## src/rtl/cabin_service_arbiter.sv

```systemverilog
// Round-robin arbiter for the shared cabin actuator/annunciation bus.
// Requesters: 0 crew call, 1 cabin lighting, 2 seatbelt sign, 3 PA.
// Grants are bounded by MAX_HOLD. A cooldown gap separates grants.
// Critical flight phases restrict bus ownership to CRIT_MASK requesters.
module cabin_service_arbiter #(
  parameter int unsigned MAX_HOLD        = 8,
  parameter int unsigned COOLDOWN_CYCLES = 1,
  parameter logic [3:0]  CRIT_MASK       = 4'b1100
) (
  input  logic       clk,
  input  logic       reset,
  input  logic       en,
  input  logic [2:0] flight_phase,
  input  logic       phase_stable,
  input  logic [3:0] req,
  output logic [3:0] gnt,
  output logic [1:0] gnt_id,
  output logic       busy,
  output logic       timeout,
  output logic       revoked
);

  typedef enum logic [1:0] {
    S_IDLE,
    S_GRANT,
    S_COOLDOWN
  } state_t;

  localparam logic [7:0] HOLD_LIMIT = 8'(MAX_HOLD);
  localparam logic [3:0] CD_LIMIT   = 4'(COOLDOWN_CYCLES);

  state_t     r_state;
  state_t     w_state_nx;
  logic [3:0] r_gnt;
  logic [3:0] w_gnt_nx;
  logic [1:0] r_gnt_id;
  logic [1:0] w_gnt_id_nx;
  logic [7:0] r_hold_cnt;
  logic [7:0] w_hold_cnt_nx;
  logic [3:0] r_cd_cnt;
  logic [3:0] w_cd_cnt_nx;
  logic       r_timeout;
  logic       w_timeout_nx;
  logic       r_revoked;
  logic       w_revoked_nx;

  logic       w_crit;
  logic [3:0] w_elig;
  logic [1:0] w_cand;
  logic [1:0] w_sel;
  logic       w_sel_valid;

  assign w_crit = (flight_phase == 3'd2) || (flight_phase == 3'd6) || (flight_phase == 3'd7);
  assign w_elig = req & (w_crit ? CRIT_MASK : 4'hF);

  // Rotating-priority search starting just after the last granted index
  always_comb begin
    w_sel       = '0;
    w_sel_valid = 1'b0;
    w_cand      = '0;
    for (int unsigned k = 1; k <= 4; k++) begin
      w_cand = r_gnt_id + 2'(k);
      if (!w_sel_valid && w_elig[w_cand]) begin
        w_sel       = w_cand;
        w_sel_valid = 1'b1;
      end
    end
  end

  // Next-state and next-register values; GRANT checks release, revoke, timeout in that order
  always_comb begin
    w_state_nx    = r_state;
    w_gnt_nx      = r_gnt;
    w_gnt_id_nx   = r_gnt_id;
    w_hold_cnt_nx = r_hold_cnt;
    w_cd_cnt_nx   = r_cd_cnt;
    w_timeout_nx  = 1'b0;
    w_revoked_nx  = 1'b0;
    case (r_state)
      S_IDLE: begin
        if (phase_stable && w_sel_valid) begin
          w_state_nx    = S_GRANT;
          w_gnt_nx      = 4'b0001 << w_sel;
          w_gnt_id_nx   = w_sel;
          w_hold_cnt_nx = 8'd1;
        end
      end
      S_GRANT: begin
        if (!req[r_gnt_id]) begin
          w_gnt_nx    = '0;
          w_state_nx  = S_COOLDOWN;
          w_cd_cnt_nx = 4'd1;
        end else if (w_crit && !CRIT_MASK[r_gnt_id]) begin
          w_gnt_nx     = '0;
          w_revoked_nx = 1'b1;
          w_state_nx   = S_COOLDOWN;
          w_cd_cnt_nx  = 4'd1;
        end else if (r_hold_cnt == HOLD_LIMIT) begin
          w_gnt_nx     = '0;
          w_timeout_nx = 1'b1;
          w_state_nx   = S_COOLDOWN;
          w_cd_cnt_nx  = 4'd1;
        end else begin
          w_hold_cnt_nx = r_hold_cnt + 8'd1;
        end
      end
      S_COOLDOWN: begin
        if (r_cd_cnt == CD_LIMIT) begin
          w_state_nx = S_IDLE;
        end else begin
          w_cd_cnt_nx = r_cd_cnt + 4'd1;
        end
      end
      default: begin
        w_state_nx = S_IDLE;
        w_gnt_nx   = '0;
      end
    endcase
  end

  // State register; en=0 freezes everything and clears the event pulses
  always_ff @(posedge clk or posedge reset) begin
    if (reset) begin
      r_state    <= S_IDLE;
      r_gnt      <= '0;
      r_gnt_id   <= 2'd3;
      r_hold_cnt <= '0;
      r_cd_cnt   <= '0;
      r_timeout  <= 1'b0;
      r_revoked  <= 1'b0;
    end else if (en) begin
      r_state    <= w_state_nx;
      r_gnt      <= w_gnt_nx;
      r_gnt_id   <= w_gnt_id_nx;
      r_hold_cnt <= w_hold_cnt_nx;
      r_cd_cnt   <= w_cd_cnt_nx;
      r_timeout  <= w_timeout_nx;
      r_revoked  <= w_revoked_nx;
    end else begin
      r_timeout  <= 1'b0;
      r_revoked  <= 1'b0;
    end
  end

  // Pulses are masked by en so they read 0 for the whole frozen interval
  assign gnt     = r_gnt;
  assign gnt_id  = r_gnt_id;
  assign busy    = (r_state == S_GRANT);
  assign timeout = r_timeout & en;
  assign revoked = r_revoked & en;

endmodule

```

## config.mk

```make
export PLATFORM = ihp-sg13g2
export DESIGN_NAME = cabin_service_arbiter
export DESIGN_NICKNAME = d
export VERILOG_FILES = /design/src/rtl/cabin_service_arbiter.sv
export SDC_FILE = /design/constraint.sdc
export NUM_CORES = 1
export LEC_CHECK = 0
export BUFFER_PORTS_ARGS = -buffer_cell sg13g2_buf_2
export CAP_MARGIN = 20
export CORE_AREA = 20 20 100 103
export DETAILED_ROUTE_END_ITERATION = 10
export DIE_AREA = 0 0 120 123
export HOLD_SLACK_MARGIN = 0.06
export PLACE_DENSITY = 0.59
export SLEW_MARGIN = 0
export SYNTH_ARGS = -nofsm -noshare
export SYNTH_HDL_FRONTEND = slang
export SYNTH_SLANG_ARGS = --single-unit
```

## constraint.sdc

```tcl
create_clock -name clk -period 1.3 [get_ports clk]
set_input_delay 0.195 -clock clk [delete_from_list [all_inputs] [get_ports clk]]
set_output_delay 0.195 -clock clk [all_outputs]
set_load 0.05 [all_outputs]
```

==> summary.md, run 1 <==
| Metric | Value |
|---|---|
| Outcome | `finished, violations left` |
| Failing checks | `setup timing` |
| Hold Path End | `r_state[1]` |
| Reg2Reg Capture Point | `r_hold_cnt[2]` |
| Slew margin rel. | `between 90% and 100%` |
| # Max-Cap Violations | `0` |
| CTS tree | `built` |
| Skew final | `3.15 ps` |
| Tot Pwr | `0.00279 W` |
| Vias | `1381` |
| Register area share after synthesis | `roughly 43%` |
| Peak supply drop | `0.00401 V` |
| Syn_area_per_cell | `15.1 um2` |
| Hold Path Class | `input pin to register` |
| Util after Layout | `about half` |
| Clock sink count | `22` |
| Skew-Pair Late Insertion Delay | `190 ps` |
| Crit path launch type | `register` |
| Worst EP arrival | `between 1000 and 1500 ps` |
| Mapped Nets | `175` |
| Vias in the first global route | `around 1400` |
| Leading area contributor after synthesis | `dfrbpq_1` |
| Worst-margin pin slew | `216 ps` |
| Max Slew Vio Count | `0` |
| YS warnings | `1` |
| Depth of the worst register-to-register path | `8` |
| WP data required | `approximately 1400 ps` |
| Compound-Gate Fraction of Synth Area | `13.4%` |
| Mapped Area | `2480 um2` |
| Die X | `120 um` |
| RSZ-0062 raised after global routing | `true` |
| CP Max Fanout | `6` |
| CTS Buf Count | `5` |
| H-tree depth | `2` |
| Pwr dens | `~890 nW/um2` |
| Share of post-route cells with drive strength above 1 | `21.2%` |
| Total track usage | `4.97%` |
| CTS max path bufs | `2` |
| Post-route antenna net violation count | `0` |
| Residual DRC | `0` |
| Final worst slack | `-49.7 ps` |
| Cells after DPL | `between 200 and 250` |
| Fmax | `741 MHz` |
| Post-synthesis mux area share | `under 10%` |
| Number of DRC markers in iteration 0 | `69` |
| R2R Setup Slk | `-50 ps` |
| Die Ht | `123 um` |
| Clk Tree Root Cell | `buf_4` |
| Netlist cell types | `33` |
| WHS | `210 ps` |
| WHS Path Cells | `2` |
| Vias/cell | `slightly below 6` |
| Share of the synthesized area in the top cell type | `43.5%` |
| Worst setup path category | `register to register` |
| Initial antenna violation count | `0` |
| Tapcells | `0` |
| Area Overhead vs Synth | `26.0%` |
| Non-Filler Instances | `236` |
| Simple-gate area share of the yosys netlist | `30.4%` |
| Final worst path period need | `~1300 ps` |
| Main combinational cell family by area after synthesis | `simple AND/OR/NAND/NOR gates` |
| Area contributors post-synth | `dfrbpq_1, o21ai_1, nor2_1` |
| Crit path from | `gnt_id[1]` |
| Initial DRT Pass Iterations | `4` |
| Reg-to-Reg Start | `gnt_id[1]` |
| Mapped Cells | `164` |
| CP endpoint kind | `register` |
| Diodes inserted | `0` |
| Site row count | `21` |
| Max-fanout violation count | `0` |
| Pleak | `212 nW` |
| Post-synthesis register bit count | `22` |
| Largest net degree at the start of global routing | `9` |
| Hold Crit Start | `en` |
| Final setup fails | `11` |
| Initial core utilization | `39.2%` |
| Xor/xnor cell area share of the yosys netlist | `just over 4%` |
| Final period utilization | `104%` |
| Core Area | `6330 um2` |
| Wire per inst | `21.5 um` |
| Total Wirelength | `5080 um` |
| Final number of hold-violating endpoints | `0` |
| Global-route wire length before repair | `8320 um` |
| Buffers on Ports | `19` |
| # nets final | `246` |
| Clk pin slew, worst setup/hold paths | `50 ps` |
| I/O Pins | `20` |
| GRT overflow | `0` |
| Total negative slack | `-283 ps` |
| Die area | `14800 um2` |
| GPL Wtd Cong | `0.521` |
| HPWL after DPL | `3970 um` |
[synthesized netlist by cell type]
cell type  number
a21o_1          6
a21oi_1         5
a21oi_2         1
a221oi_1        2
a22oi_1         2
and2_1         11
and3_1          3
and3_2          1
and4_1          1
buf_2           1
buf_8           2
dfrbpq_1       22
inv_1          14
inv_2           1
mux2_1          2
mux4_1          1
nand2_1        12
nand2_2         1
nand2b_1        3
nand3_1         8
nand4_1         2
nor2_1         18
nor2b_1         4
nor2b_2         1
nor3_1          6
nor4_1          6
nor4_2          1
o21ai_1        16
or2_1           1
or2_2           1
or4_1           2
xnor2_1         4
xor2_1          3
[timing repair]
item / CTS / global route
setup buffers: 6 / 5
hold buffers: 0 / 0
setup endpoints to repair: 18 / 19
gates resized for setup: 3 / 7
pin swaps: 8 / 10
[worst max-delay path, cell delays in order (launching register included)]
cell and delay [ps]:
dfrbpq_2 240, mux2_1 180, or4_1 190, and3_1 90, a221oi_1 140, buf_2 130, or2_2 110, nor2b_2 110
nor4_2 40
[routing by layer]
| layer | routed length [um] | up-vias | share of wire [%] | track usage [%] |
|---|---|---|---|---|
| Metal3 | 2120 | 32 | 42 | 7.81 |
| Metal1 | - | 731 | - | - |
| Metal4 | 143 | 0 | 2.8 | 0.0942 |
| Metal5 | 0 | - | 0 | 0 |
| Metal2 | 2820 | 618 | 55 | 12.5 |
[worst max path at each step]
| stage | slack, ps | end | cells after the start |
|---|---|---|---|
| floorplan | 6 | r_hold_cnt[2] | 8 |
| global placement | -50 | r_hold_cnt[6] | 9 |
| detailed placement | -60 | r_hold_cnt[4] | 9 |
| CTS | -30 | r_hold_cnt[2] | 8 |
| global route | -150 | gnt[3] | 10 |
| finish | -50 | r_hold_cnt[2] | 8 |
[registers in the layout, summed over array words and instances, names as in the netlist]
signal	cells
r_state	2
r_cd_cnt	4
r_timeout	1
gnt	4
r_hold_cnt	8
r_revoked	1
gnt_id	2
[placed cells by master (no fill, tap or decap), types with 2 or more instances in the layout]
cell type / instances
nor4_2: 3
buf_4: 5
buf_8: 2
inv_2: 2
a221oi_1: 2
nand4_1: 2
and3_2: 2
dfrbpq_2: 2
and3_1: 2
dfrbpq_1: 20
a21o_1: 6
nor3_1: 5
mux2_1: 2
a21oi_1: 4
buf_1: 39
nor4_1: 4
nand2_1: 12
xor2_1: 3
o21ai_1: 16
nor2b_2: 2
a21oi_2: 2
xnor2_1: 4
inv_1: 15
nor2_1: 18
nor2b_1: 3
buf_2: 27
nand2b_1: 3
nand3_1: 8
or4_1: 2
and2_1: 11
a22oi_1: 2
[report_power, final]
part           internal (W)  switching, W
logic              0.000502      0.000666
clock network      0.000155      0.000158
registers           0.00118      0.000126
total               0.00184      0.000950
[cell families (layout without fill, tap and decap cells)]
family / count (synthesis) / count (layout)
AO/OA/AOI/OAI: 32 / 32
XOR/XNOR: 7 / 7
buffers and inverters: 18 / 90
flip-flops: 22 / 22
multiplexers: 3 / 3
AND/OR/NAND/NOR: 82 / 82
[area by class of cell]
| type | instances | area [um2] |
|---|---|---|
| inverters | 15 | 85.3 |
| clock buffers | 6 | 79.8 |
| flip-flops and latches | 22 | 1080 |
| multi-input cells | 124 | 1300 |
| clock inverters | 2 | 10.9 |
| repair buffers | 67 | 568 |
| fillers | 398 | 3200 |
[stage by stage]
step / cell area [um2] / worst slack, ps
4_1_cts: 3040 / -27.0
3_3_place_gp: 2900 / -47.1
6_report: 3130 / -49.7
5_1_grt: 3130 / -149
3_5_place_dp: 2900 / -59.5
2_1_floorplan: 2480 / 6.00
Power figures use the tool's default switching activity.
==> run 2: changes to the inputs <==
--- a/config.mk
+++ b/config.mk
@@ -10,8 +10,8 @@
 export CORE_AREA = 20 20 100 103
 export DETAILED_ROUTE_END_ITERATION = 10
 export DIE_AREA = 0 0 120 123
-export HOLD_SLACK_MARGIN = 0.06
 export PLACE_DENSITY = 0.59
+export SETUP_SLACK_MARGIN = 0.3
 export SLEW_MARGIN = 0
 export SYNTH_ARGS = -nofsm -noshare
 export SYNTH_HDL_FRONTEND = slang
==> summary.md, run 2 (same netlist as run 1, synthesis figures left out) <==
| Metric | Value |
|---|---|
| Outcome | `finished, violations left` |
| Failing checks | `setup timing` |
| Worst-margin pin slew | `188 ps (-27.9 ps)` |
| Max-fanout violation count | `0 (unchanged)` |
| Total Wirelength | `4930 um (-3.0%)` |
| Flop pwr share | `46.4% (-0.5 points)` |
| Final setup fails | `8 (-3)` |
| Int Pwr | `0.00186 W (+1.1%)` |
| WHS Path Cells | `2 (unchanged)` |
| Fmax | `739 MHz (-0.20%)` |
| Commonest non-fill, non-tap cell in the layout | `buf_1` |
| Residual DRC | `0 (unchanged)` |
| Sw Share | `33.8% (-0.28 points)` |
| Clk Tree Root Cell | `buf_4` |
| Post-route antenna net violation count | `0 (unchanged)` |
| Reg area | `1090 um2 (+0.50%)` |
| Clock sink count | `22 (unchanged)` |
| Area Overhead vs Synth | `30.1%` |
| Initial core utilization | `39.2% (unchanged)` |
| CTS max path bufs | `2 (unchanged)` |
| Peak supply drop | `0.00702 V (+75%)` |
| Wire length on Metal3 | `2000 um (-5.4%)` |
| Final period utilization | `104% (+0.21 points)` |
| Diodes inserted | `0 (unchanged)` |
| # nets final | `252 (+2.4%)` |
| Metal4 wire len | `178 um (+24%)` |
| CTS tree | `built` |
| Post-route cell area | `3230 um2 (+3.3%)` |
| Die Ht | `123 um (unchanged)` |
| Pwr dens | `870 nW/um2 (-2.5%)` |
| Die X | `120 um (unchanged)` |
| Hold Buf Count CTS | `0 (unchanged)` |
| Top delay family on crit path | `simple AND/OR/NAND/NOR gates` |
| Slew margin rel. | `92.5% (+1.1 points)` |
| CTS Buf Count | `5 (unchanged)` |
| Skew final | `7.02 ps (+3.87 ps)` |
| GPL Wtd Cong | `0.516 (-0.98%)` |
| CP endpoint kind | `register` |
| Hold Path End | `r_state[1]` |
| WHS | `200 ps (-10.1 ps)` |
| RSZ-0062 raised after global routing | `true` |
| Skew-Pair Late Insertion Delay | `200 ps (about the same)` |
| Final number of hold-violating endpoints | `0 (unchanged)` |
| Total net switching power | `0.000948 W (-0.19%)` |
| Clock power frac | `11.3% (about the same)` |
| Area post-placement | `2910 um2 (+0.12%)` |
| DP Worst Slack | `-56.6 ps (+2.92 ps)` |
| Total track usage | `4.76% (-0.21 points)` |
| HPWL after DPL | `3760 um (-5.3%)` |
| Buf+Inv Stages, Crit Path | `1 (unchanged)` |
| Vias in the first global route | `1405 (-2.1%)` |
| Vias/cell | `5.59 (-4.5%)` |
| Hold Path Class | `input pin to register` |
| Tot Pwr | `0.00281 W (+0.64%)` |
| Number of DRC markers in iteration 0 | `58 (-16%)` |
| Initial antenna violation count | `0 (unchanged)` |
| Worst EP arrival | `1430 ps (about the same)` |
| Depth of the worst register-to-register path | `8 (unchanged)` |
| Max Slew Vio Count | `0 (unchanged)` |
| Pleak | `206 nW (-2.9%)` |
| Reg2Reg Capture Point | `r_hold_cnt[2]` |
| Register name with the most flops | `r_hold_cnt` |
| Wire per inst | `20.4 um (-5.4%)` |
| Final worst path period need | `1350 ps (+2.77 ps)` |
| Filler cells | `388 (-2.5%)` |
| Gate power share | `42.3% (+0.4 points)` |
| WL Metal2 | `2750 um (-2.5%)` |
| Clk pin slew, worst setup/hold paths | `40 ps (about the same)` |
| Crit path launch type | `register` |
| GRT overflow | `0 (unchanged)` |
| # Max-Cap Violations | `0 (unchanged)` |
| Cells along the critical path | `mux2_1, or4_1, and3_1, a221oi_1, buf_2, or2_2, nor2b_2, nor4_2` |
| Global-route wire length before repair | `7960 um (-4.3%)` |
| Vias | `1353 (-2.0%)` |
| Initial DRT Pass Iterations | `4 (unchanged)` |
| Tapcells | `0 (unchanged)` |
| WP data required | `1380 ps (about the same)` |
| Core Area | `6330 um2 (unchanged)` |
| I/O Pins | `20 (unchanged)` |
| Share of post-route cells with drive strength above 1 | `25.2% (+4.0 points)` |
| Die area | `14800 um2 (unchanged)` |
| Buffers on Ports | `19 (unchanged)` |
| Reg-to-Reg Start | `gnt_id[1]` |
| Hold Crit Start | `en` |
| CP Max Fanout | `6 (unchanged)` |
| Worst setup path category | `register to register` |
| Final worst slack | `-52.5 ps (-2.77 ps)` |
| Most frequent cells in the layout | `buf_1, buf_2, nor2_1` |
| Site row count | `21 (unchanged)` |
| Util after Layout | `51.0% (+1.6 points)` |
| Max reg flops | `8 (unchanged)` |
| Largest net degree at the start of global routing | `9 (unchanged)` |
| Footprint of the multi-input gates | `1350 um2 (+3.8%)` |
| H-tree depth | `2 (unchanged)` |
| Critical path's slowest cell | `dfrbpq_2` |
| R2R Setup Slk | `-50 ps (about the same)` |
| Max incr delay on CP | `230 ps (about the same)` |
## run 2: changes by cell type in the layout (fill, tap and decap cells not counted), sizes merged
cell  change
buf       +6
## run 2: power groups by stage
stage / clock network (W) / logic [W] / registers (W)
after floorplan: 0 / 0.000695 / 0.00137
after global placement: 0 / 0.00107 / 0.00131
after detailed placement: 0 / 0.00108 / 0.00131
after CTS: 0.000330 / 0.00113 / 0.00130
after global routing: 0.000358 / 0.00130 / 0.00132
final: 0.000317 / 0.00119 / 0.00130
## run 2: layout make-up
class	instances	share of cell area, %
Multi-Input combinational cell	124	41.8
Clock inverter	2	0.337
Inverter	15	2.81
Timing Repair Buffer	73	18.9
Sequential cell	22	33.7
Clock buffer	6	2.47
## run 2: worst max path at each step
| stage | start | end | slack, ps | depth (start not counted) |
|---|---|---|---|---|
| final | gnt_id[1] | r_hold_cnt[2] | -50 | 8 |
| after CTS | gnt_id[1] | r_hold_cnt[2] | -30 | 7 |
| after global placement | flight_phase[2] | r_hold_cnt[2] | -30 | 9 |
| after floorplan | gnt_id[1] | r_hold_cnt[2] | 20 | 7 |
| after global routing | r_hold_cnt[0] | r_cd_cnt[0] | -130 | 9 |
| after detailed placement | req[3] | r_hold_cnt[2] | -60 | 8 |
## run 2: timing repair
action,4_1_cts,5_1_grt
endpoints found under the setup margin,20,23
pin swaps,15,10
setup buffers,13,4
gates resized for setup,7,13
## run 2: through the flow
stage                     instances  setup TNS (ps)
after floorplan                 164               0
after global placement          217           -32.3
after detailed placement        217            -140
after CTS                       238            -106
after global routing            242           -1960
final                           242            -181
## run 2: routing by layer
metal	GRT usage [%]	part of all wire (%)	vias to the layer above
Metal1	-	-	744
Metal4	0.565	3.6	0
Metal5	0	0	-
Metal3	6.98	41	26
Metal2	12.1	56	583
